## src/rtl/br_commit_queue.sv

```systemverilog
// In-order branch resolution queue: allocates at dispatch, resolves out of order by tag,
// retires one branch per cycle in order and flushes the pipeline on a misprediction.
module br_commit_queue #(
    parameter int unsigned DEPTH = 8
) (
    input  logic                     clk,
    input  logic                     reset_,
    input  logic                     ext_flush_,
    input  logic                     alloc_,
    input  logic                     alloc_pred,
    output logic [$clog2(DEPTH)-1:0] alloc_tag,
    output logic                     full,
    output logic                     empty,
    input  logic                     exe_,
    input  logic [$clog2(DEPTH)-1:0] exe_tag,
    input  logic                     exe_taken,
    output logic                     br_commit_,
    output logic                     br_result,
    output logic                     br_pred_miss_,
    output logic                     flush_
);

    localparam int unsigned TAG = $clog2(DEPTH);
    localparam logic [TAG:0] FULL_CNT = (TAG+1)'(DEPTH);

    typedef enum logic [1:0] {
        FREE,
        PENDING,
        RESOLVED
    } ent_state_t;

    ent_state_t     st         [DEPTH];
    logic           ent_pred   [DEPTH];
    logic           ent_taken  [DEPTH];
    logic [TAG-1:0] head;
    logic [TAG-1:0] tail;
    logic [TAG:0]   count;

    logic commit;
    logic miss;
    logic alloc_ok;
    logic exe_ok;

    assign alloc_tag = tail;
    assign full      = (count == FULL_CNT);
    assign empty     = (count == '0);

    // Nothing is accepted while a flush (external, or the cycle flush_ is low) is in effect,
    // nor on the edge that registers a mispredicted commit.
    always_comb begin
        commit   = 1'b0;
        miss     = 1'b0;
        alloc_ok = 1'b0;
        exe_ok   = 1'b0;
        commit   = (st[head] == RESOLVED) && flush_ && ext_flush_;
        miss     = commit && (ent_taken[head] != ent_pred[head]);
        alloc_ok = !alloc_ && !full && flush_ && ext_flush_ && !miss;
        exe_ok   = !exe_ && (st[exe_tag] == PENDING) && flush_ && ext_flush_ && !miss;
    end

    always_ff @(posedge clk or negedge reset_) begin
        if (!reset_) begin
            for (int unsigned i = 0; i < DEPTH; i++) begin
                st[i]        <= FREE;
                ent_pred[i]  <= 1'b0;
                ent_taken[i] <= 1'b0;
            end
            head          <= '0;
            tail          <= '0;
            count         <= '0;
            br_commit_    <= 1'b1;
            br_result     <= 1'b0;
            br_pred_miss_ <= 1'b1;
            flush_        <= 1'b1;
        end else begin
            br_commit_    <= 1'b1;
            br_pred_miss_ <= 1'b1;
            flush_        <= 1'b1;

            if (!ext_flush_ || miss) begin
                for (int unsigned i = 0; i < DEPTH; i++) begin
                    st[i] <= FREE;
                end
                head  <= '0;
                tail  <= '0;
                count <= '0;
            end else begin
                // Commit frees head, alloc fills tail and exe only touches PENDING entries,
                // so the three updates never target the same slot.
                if (commit) begin
                    st[head] <= FREE;
                    head     <= head + TAG'(1);
                end
                if (alloc_ok) begin
                    st[tail]       <= PENDING;
                    ent_pred[tail] <= alloc_pred;
                    tail           <= tail + TAG'(1);
                end
                if (exe_ok) begin
                    st[exe_tag]        <= RESOLVED;
                    ent_taken[exe_tag] <= exe_taken;
                end
                if (alloc_ok && !commit) begin
                    count <= count + (TAG+1)'(1);
                end else if (!alloc_ok && commit) begin
                    count <= count - (TAG+1)'(1);
                end
            end

            if (commit) begin
                br_commit_    <= 1'b0;
                br_result     <= ent_taken[head];
                br_pred_miss_ <= !miss;
                flush_        <= !miss;
            end
        end
    end

endmodule

```

## config.mk

```make
export PLATFORM = asap7
export DESIGN_NAME = br_commit_queue
export DESIGN_NICKNAME = d
export VERILOG_FILES = /design/src/rtl/br_commit_queue.sv
export SDC_FILE = /design/constraint.sdc
export NUM_CORES = 1
export LEC_CHECK = 0
export BUFFER_PORTS_ARGS = -buffer_cell BUFx2_ASAP7_75t_R
export CORE_ASPECT_RATIO = 0.5
export CORE_MARGIN = 1
export CORE_UTILIZATION = 45
export CORNER = WC
export CTS_BUF_LIST = BUFx8_ASAP7_75t_R
export DETAILED_ROUTE_END_ITERATION = 10
export GPL_TIMING_DRIVEN = 0
export HOLD_SLACK_MARGIN = 8.0
export PLACE_DENSITY_LB_ADDON = 0.3
export SYNTH_ARGS = -nofsm -noshare
export SYNTH_HDL_FRONTEND = slang
export SYNTH_SLANG_ARGS = --single-unit
```

## constraint.sdc

```tcl
# times in ps, capacitances in fF
create_clock -name clk -period 1360 [get_ports clk]
set_input_delay 68 -clock clk [delete_from_list [all_inputs] [get_ports clk]]
set_output_delay 68 -clock clk [all_outputs]
set_load 2 [all_outputs]
```

# Word-level counts from Yosys, hierarchy flattened
# Cells that the tools add are included.
# word_totals
ff_bits	45
elab_cells	125
# classes
n_addsub	4
n_lt_le_gt_ge	6
eq_ne	4
n_mux	39
bitwise	12
reduce_logical	30
# op_table
operator	n
2-to-1 mux 16 bit	6
demux 2 bit (select 3 bit)	3
AND 16 bit	1
AND 8 bit	2
bitwise mux 8 bit	2
logical AND 1 bit	16
inverter 16 bit	1
inverter 8 bit	2
OR 8 bit	2
2-to-1 mux 2 bit	7
binary-select mux 2 bit (select 3 bit)	2
greater-or-equal comparator 4 bit, second input constant	3
< comparator 4 x 1 -> 1 bit, second input constant	3
2-to-1 mux 3 bit	4
2-to-1 mux 4 bit	3
inverter 3 -> 4 bit	3
2-to-1 mux 1 bit	8
zero test 1 bit	7
adder 3 x 1 -> 3 bit, second input constant	2
binary-select mux 1 bit (select 3 bit)	2
demux 1 bit (select 3 bit)	2
adder 4 x 1 -> 4 bit, second input constant	1
equality test 4 bit, second input constant	1
zero test 4 bit	1
other kinds (9)	11

# Depth between registers and ports, before layout
# Gate-level depths: netlist (run 1).
# logic_depth
depth_word	16
mapped_depth	11
depth_no_buf	9

# Worst setup path before layout (run 1)
# No wires, ideal clock.
# synth_timing
path_type	register to register
startpoint	reg head[0]
endpoint	reg ent_taken[6] (netlist name)
t_arrival_ps	521.6
path_slack_ps	804.7
path_stages_with_launch	12
period_less_slack_ps	555.3
cell_sequence	DFFASRHQNx1 INVx4 BUFx6f AO21x1 AOI211x1 AND3x1 XNOR2x2 AO21x1 BUFx6f BUFx6f OAI21x1 AND2x2
# synth_between
elab_chain_len	11
elab_cells_between_ends	20
cone_classes	eq/ne (2); mux (9); bitwise (2); reduce/logical (7)
# synth_rtl
element	line	rtl
start: declaration	35	logic [TAG-1:0] head;
start signal: assignment	92	head <= head + TAG'(1);
inverter 3 -> 4 bit (implied by the code) (*)	55, 56	
binary-select mux 2 bit (select 3 bit)	55	commit = (st[head] == RESOLVED) && flush_ && ext_flush_;
2-to-1 mux 2 bit (implied by the code) (2 in series)	55	
equality test 2 bit	55	
logical AND 1 bit (2 in series)	55	
logical AND 1 bit (*)	56	miss = commit && (ent_taken[head] != ent_pred[head]);
zero test 1 bit / logical OR 1 bit (equally long branches)	58, 80	
logical AND 1 bit / inverter 1 bit (equally long branches)	n/a	
AND reduction 2 bit (no line) (*)	n/a	
end signal: indexed assignment	101	ent_taken[exe_tag] <= exe_taken;
end: declaration	34	logic ent_taken [DEPTH];
# Mark *: on every way between the ends. The rest lies on a longest branch, timed or not. The select of a mux whose other input is x is not followed.
# A chain may end at the register's enable or synchronous reset.

# Final worst setup path (run 1)
# Same ends and word-level chain as after synthesis.

==> results of run 1 <==
-- routing by layer --
layer,vias to the layer above,wire length [µm]
M7,-,0
M3,255,432
M1,1170,-
M5,0,21
M2,1779,365
M4,24,114
M6,0,0
-- final timing paths --
check,startpoint,to,slack (ps),cells after the start
max,head[0],ent_taken[6],740,11
max in group asynchronous,reset_,flush_,1226,3
min in group clk,alloc_pred,ent_pred[0],50,2
min,reset_,st[12],29,2
min reg2reg,st[8],st[8],99,1
max reg2reg,head[0],ent_taken[6],740,11
-- synth_stat cells, types with 2 or more instances --
library cell / n
AND2x2: 20
AND3x1: 28
AND4x1: 9
AO21x1: 25
AO22x1: 2
AOI211x1: 7
AOI21x1: 7
BUFx2: 7
BUFx3: 2
BUFx6f: 5
DFFASRHQNx1: 45
INVx1: 34
INVx4: 2
NAND2x1: 24
NOR2x1: 11
OA211x2: 10
OA21x2: 16
OA33x2: 3
OAI21x1: 7
OR2x2: 10
OR3x1: 18
OR4x1: 7
XNOR2x2: 3
-- cell families after synthesis --
| group | Yosys count |
|---|---|
| other | 1 |
| AO/OA/AOI/OAI | 80 |
| AND/OR/NAND/NOR | 129 |
| flip-flops | 45 |
| XOR/XNOR | 5 |
| adder cells (fa/ha/maj) | 1 |
| buffers and inverters | 51 |
-- power by group --
group | total, mW | switching [mW] | leakage, nW | internal (mW)
registers | 0.0294 | 0.00260 | 102 | 0.0267
clock network | 0.0216 | 0.00976 | 20.2 | 0.0118
logic | 0.0226 | 0.0112 | 401 | 0.0109
-- stage by stage --
step                      setup WS [ps]  cell area [µm²]  hold WS (ps)  power [mW]
final                               740             48.0          28.7      0.0735
after global routing                728             48.0          31.1      0.0757
after CTS                           747             47.5          49.5      0.0732
after detailed placement            751             46.4          98.2      0.0519
after global placement              756             46.4          98.2      0.0512
after floorplan                     805             43.8          25.2      0.0474
-- cell usage in the layout, fill, tap and decap left out, drive strengths merged --
cell       Yosys  layout
BUF           15      41
AO221          1       1
INV           36      37
OAI21          7       7
NAND2         24      24
OA21          16      16
AO22           3       3
AND2          20      20
TIEHI          1      45
AND4          10      10
AOI21          7       7
OA33           3       3
DFFASRHQN     45      45
OR3           18      18
XOR2           1       1
NOR2          11      11
AO21          25      25
AOI211         7       7
XNOR2          4       4
OR4            7       7
OA211         10      10
AND3          28      28
OR2           10      10
OR5            1       1
FA             1       1
AOI22          1       1
-- sequential cells by signal, indices dropped and copies added (netlist names) --
register and count:
br_commit_ 1, count 4, ent_pred 8, ent_taken 8, br_result 1, head 3, alloc_tag 3, flush_ 1
st 16
-- area by class of cell --
class / count / share of cell area (%)
multi-input combinational: 215 / 44.9
sequential: 45 / 35.5
tie: 45 / 4.10
timing repair buffer: 20 / 3.58
inverter: 36 / 3.46
buffer: 15 / 3.19
tap: 48 / 2.92
clock buffer: 6 / 2.19
clock inverter: 1 / 0.0911
-- critical path: cells and delay by family (launching register included) --
kind                   cells  cell delay (ps)
AND/OR/NAND/NOR            2               86
XOR/XNOR                   1               81
buffers and inverters      4              147
AO/OA/AOI/OAI              4              129
flip-flops                 1              140
-- what timing repair did --
item	in CTS	in global routing
hold endpoints to repair	0	1
hold buffers	0	1
setup buffers	0	0
endpoints found under the setup margin	0	0
==> results.md, run 1 <==
- Crit path top cell by count: BUFx6f
- Finished Layout Cells: between 400 and 500
- Clock buffer depth: 2
- TritonCTS Sinks: between 40 and 50
- Leading area contributor after synthesis: DFFASRHQNx1
- CTS Buf Count: 5
- Average size of a mapped cell: 0.134 µm²
- Remaining global-route overflow: 0
- Pleak: 522 nW
- Area delta synth->final: 14.7%
- Skew final: 4.04 ps
- Top cells by area, synth: DFFASRHQNx1 41%, AND3x1 5.8%, AO21x1 5.2%
- Max Fclk: 1610 MHz
- Final setup fails: 0
- Unique masters post-synth: 33
- M4 Track Usage GR: 1.82%
- Max_cap viols: 0
- Synth Register Bits: 45
- Worst setup SP type: register
- Power per cell area: 1530 mW/mm²
- TritonCTS clock tree: built
- Crit Path Max Fanout: 10
- Period utilization: between 40% and 50%
- Worst min path class: in -> async
- Cells after Synth: 312
- First-pass GRT wire length: 1470 µm
- Global router's overall resource usage: between 8 and 9%
- Worst vdd rail ir drop: 0.502 mV
- Simple-Gate Fraction of Synth Area: 27.6%
- Area share of fa/ha/maj cells after synthesis: 0.487%
- NumNets Final: 394
- Max stage delay cell, worst path: DFFASRHQNx1
- FF/Latch Area: 17.1 µm²
- Buffers added on ports: 17
- Sequential area share after synthesis: 40.7%
- Ys async rst share: 100%
- Critical path type: reg -> reg
- Rows: 24
- N_diodes: 0
- Final Hold Vio Count: 0
- Slew Limit Fails: 0
- Die ar.: 138 µm²
- Tmin final: 620 ps
- RSZ-0062 raised after global routing: no
- Arrival @ worst endpoint: 661 ps
- Relative slew slack: 58.3%
- IO Pins: 19
- CP required: 1400 ps
- Starting Density: a little under half
- Drt initial violations: 77
- Worst-margin pin slew: between 100 and 150 ps
- GR peak layer: M2
- TNS Setup: 0 ps
- Complex-gate fraction of the synthesized area: 21.4%
- WL per Instance: 2.16 µm
- Status: completed
- Number of global-route vias before repair: 2855
- Largest net degree at the start of global routing: between 40 and 50
- Crit-path max cell delay: 140 ps
- Clk Latency, worst-skew pair: 69 ps
- Detailed placer's ending HPWL: around 700 µm
- Ys Warns: 1
- Clock slew at reported path FFs: 25 ps
- DIE HEIGHT: 8.82 µm
- CTS root buf: BUFx8
- Via-per-instance ratio: between 7 and 8
- WL final: 933 µm
- Global-route M3 utilization: roughly 16%
- Post-Syn Area: 41.9 µm²
- Area occupied by multi-input gates: 21.6 µm²
- Die X-Extent: 15.6 µm
- Share of Yosys cell area claimed by the top area cell type: between 40% and 50%
- Drt drc: 0
- Via Count: roughly 3.2k
- Cell Chain, Critical Path: INVx4 > BUFx6f > AO21x1 > AOI211x1 > AND3x1 > XNOR2x2 > AO21x1 > BUFx6f > BUFx6f > OAI21x1 > AND2x2
- Largest family of logic cells by synthesized area: simple AND/OR/NAND/NOR gates
- Main flop type after synthesis: DFFASRHQNx1
- Core ar.: 88.2 µm²
- Routability-driven placement congestion ratio: 0.594
- First-pass DRT Iterations: 4
- FILL cells: ~460
- Final Util: 54.4%
- CP Capture Type: register
- Post-Place Cells: between 400 and 500
- H-tree Lvls: 2
- PostCTS Resize Cnt: 0
- Final antenna-violating net count: 0
- M2 Usage GRT: 21.8%
- Share of layout cells above drive strength 1: roughly 28%
- XOR/XNOR share of the synthesized area: about 1.9%
Power figures use the tool's default switching activity.
==> run 2: changes to the inputs <==
==> constraint.sdc (replaced) <==
# times in ps, capacitances in fF
create_clock -name clk -period 545 [get_ports clk]
set_input_delay 27.25 -clock clk [delete_from_list [all_inputs] [get_ports clk]]
set_output_delay 27.25 -clock clk [all_outputs]
set_load 2 [all_outputs]
==> run 2 against run 1 <==
Effect of this change: worst hold slack lost 14 ps; final cell count grew 7.7%; fmax grew 14%; cell area grew 8.0%; global-route usage shrank 0.10 points; combinational power grew to 2.9 times the previous value; clock skew shrank 0.12 ps.
==> results.md, run 2 (synthesis results as in run 1) <==
- Status: completed
- Buffers added on ports: 17 (unchanged)
- Rows: 24 (unchanged)
- FILL cells: 471 (+3.3%)
- Number of global-route vias before repair: 2778 (-2.7%)
- Max Fclk: 1840 MHz (+14%)
- Largest net degree at the start of global routing: 46 (unchanged)
- TritonCTS Sinks: 45 (unchanged)
- Share of layout cells above drive strength 1: 36.5% (+8.3 points)
- Global router's overall resource usage: 8.31% (-0.10 points)
- Pleak: 612 nW (+17%)
- Worst vdd rail ir drop: 1.47 mV (+190%)
- TritonCTS clock tree: built
- Area delta synth->final: 23.8%
- Dpl ws: -60.9 ps (-812 ps)
- Skew final: 3.92 ps (-0.122 ps)
- Detailed placer's ending HPWL: 693 µm (-2.0%)
- Biggest regs: st x16, ent_pred x8, ent_taken x8
- H-tree Lvls: 2 (unchanged)
- FF/Latch Area: 17.1 µm² (unchanged)
- First-pass DRT Iterations: 4 (unchanged)
- Remaining global-route overflow: 0 (unchanged)
- RSZ-0062 raised after global routing: yes
- Drt drc: 0 (unchanged)
- Final setup fails: 0 (unchanged)
- First-pass GRT wire length: 1430 µm (-2.6%)
- M2 Usage GRT: 21.5% (-0.22 points)
- Slew Limit Fails: 0 (unchanged)
- Largest reg by FF count: st
- IO Pins: 19 (unchanged)
- Core ar.: 88.2 µm² (unchanged)
- Clock power share: 28.8% (-0.6 points)
- Final Hold Vio Count: 0 (unchanged)
- Drt initial violations: 111 (+44%)
- Crit Path Max Fanout: 7 (-3)
- Max_cap viols: 0 (unchanged)
- Power per cell area: 3760 mW/mm² (+150%)
- Via Count: 3431 (+6.3%)
- Critical path type: reg -> reg
- Routability-driven placement congestion ratio: 0.566 (-4.8%)
- WL final: 959 µm (+2.8%)
- Starting Density: 47.5% (unchanged)
- Post-Place Cells: 421 (unchanged)
- Gate power share: 34.0% (+3.3 points)
- Total power: 0.195 mW (+160%)
- Relative slew slack: 72.3% (+14 points)
- CTS root buf: BUFx8
- Pint: 0.131 mW (+170%)
- DIE HEIGHT: 8.82 µm (unchanged)
- WL per Instance: 2.07 µm (-4.5%)
- Tmin final: 544 ps (-76.0 ps)
- Worst-margin pin slew: 88.7 ps (-44.7 ps)
- CP required: 608 ps (-792 ps)
- Period utilization: 99.9% (+54 points)
- Clock slew at reported path FFs: 26 ps (about the same)
- CP Capture Type: register
- CTS Buf Count: 5 (unchanged)
- GR peak layer: M2
- Sequential group share of total power: 37.2% (-2.7 points)
- Largest register FFs: 16 (unchanged)
- Final antenna-violating net count: 0 (unchanged)
- Clk Latency, worst-skew pair: 70 ps (about the same)
- Worst min path class: in -> reg
- Sw Share: 32.4% (+0.32 points)
- Die ar.: 138 µm² (unchanged)
- N_diodes: 0 (unchanged)
- M4 Track Usage GR: 2.42% (+0.60 points)
- Worst setup SP type: register
- Arrival @ worst endpoint: 608 ps (-53 ps)
- Die X-Extent: 15.6 µm (unchanged)
- Area occupied by multi-input gates: 22.1 µm² (+2.2%)
- Min setup slack post-route: 0.667 ps (-739 ps)
- Via-per-instance ratio: 7.39 (-1.3%)
- Finished Layout Cells: 464 (+7.7%)
- Clock buffer depth: 2 (unchanged)
- Most frequent cells in the layout: 45 x DFFASRHQNx1, 45 x TIEHIx1, 43 x BUFx2
- Switching Power: 0.0631 mW (+170%)
- NumNets Final: 426 (+8.1%)
- Global-route M3 utilization: 14.8% (-0.96 points)
## run 2: critical path, cell delays in order (launching register included)
cell and delay (ps):
DFFASRHQNx1 90, BUFx6f 39, INVx6 18, BUFx12f 28
AO21x1 38, AOI211x1 25, AND3x2 53, XNOR2x2 65
BUFx2 34, AO21x2 47, OA211x2 58, OA21x2 38
## run 2: routing by layer
layer | vias to the layer above | wire length [µm]
M2 | 1895 | 360
M5 | 0 | 21
M4 | 24 | 147
M1 | 1234 | -
M7 | - | 0
M6 | 0 | 0
M3 | 278 | 430
## run 2: final timing paths
path | start | to | slack [ps] | cells past startpoint
setup / recovery | head[0] | st[7] | 0.7 | 11
hold / removal | ext_flush_ | head[2] | 14 | 3
setup reg to reg | head[0] | st[7] | 0.7 | 11
hold reg to reg | st[8] | st[8] | 97 | 1
max in group asynchronous | reset_ | ent_taken[3] | 450 | 5
min in group asynchronous | reset_ | ent_pred[4] | 30 | 4
## run 2: power groups by stage
stage	Clock, mW	Combinational (mW)	Sequential [mW]
2_1_floorplan	0	0.0447	0.0733
3_3_place_gp	0	0.0535	0.0740
3_5_place_dp	0	0.0546	0.0743
4_1_cts	0.0564	0.0595	0.0729
5_1_grt	0.0590	0.0687	0.0730
6_report	0.0562	0.0662	0.0725
## run 2: cell type report
cell class | instances | share of cell area, %
clock inverters | 2 | 0.225
plain buffers | 15 | 3.57
tie cells | 45 | 3.80
inverters | 36 | 3.29
flip-flops and latches | 45 | 32.9
repair buffers | 51 | 8.92
well taps | 48 | 2.70
multi-input cells | 216 | 42.6
clock buffers | 6 | 2.03
## run 2: what timing repair did
item	CTS	global route
setup buffers	13	11
pin swaps	3	13
setup endpoints to repair	42	29
cloned	1	3
resized for setup	5	23
hold buffers	2	3
endpoints found under the hold margin	8	11
## run 2: through the flow
step / TNS [ps] / hold WS [ps] / cell area (µm²) / utilization, %
2_1_floorplan: -9.03 / -15.6 / 44.0 / -
3_3_place_gp: -1357 / 82.3 / 46.6 / 52.9
3_5_place_dp: -1501 / 84.1 / 46.6 / 52.9
4_1_cts: -0.272 / 13.7 / 49.3 / 55.9
5_1_grt: -104 / 15.2 / 51.8 / 58.8
6_report: 0 / 14.5 / 51.8 / 58.8
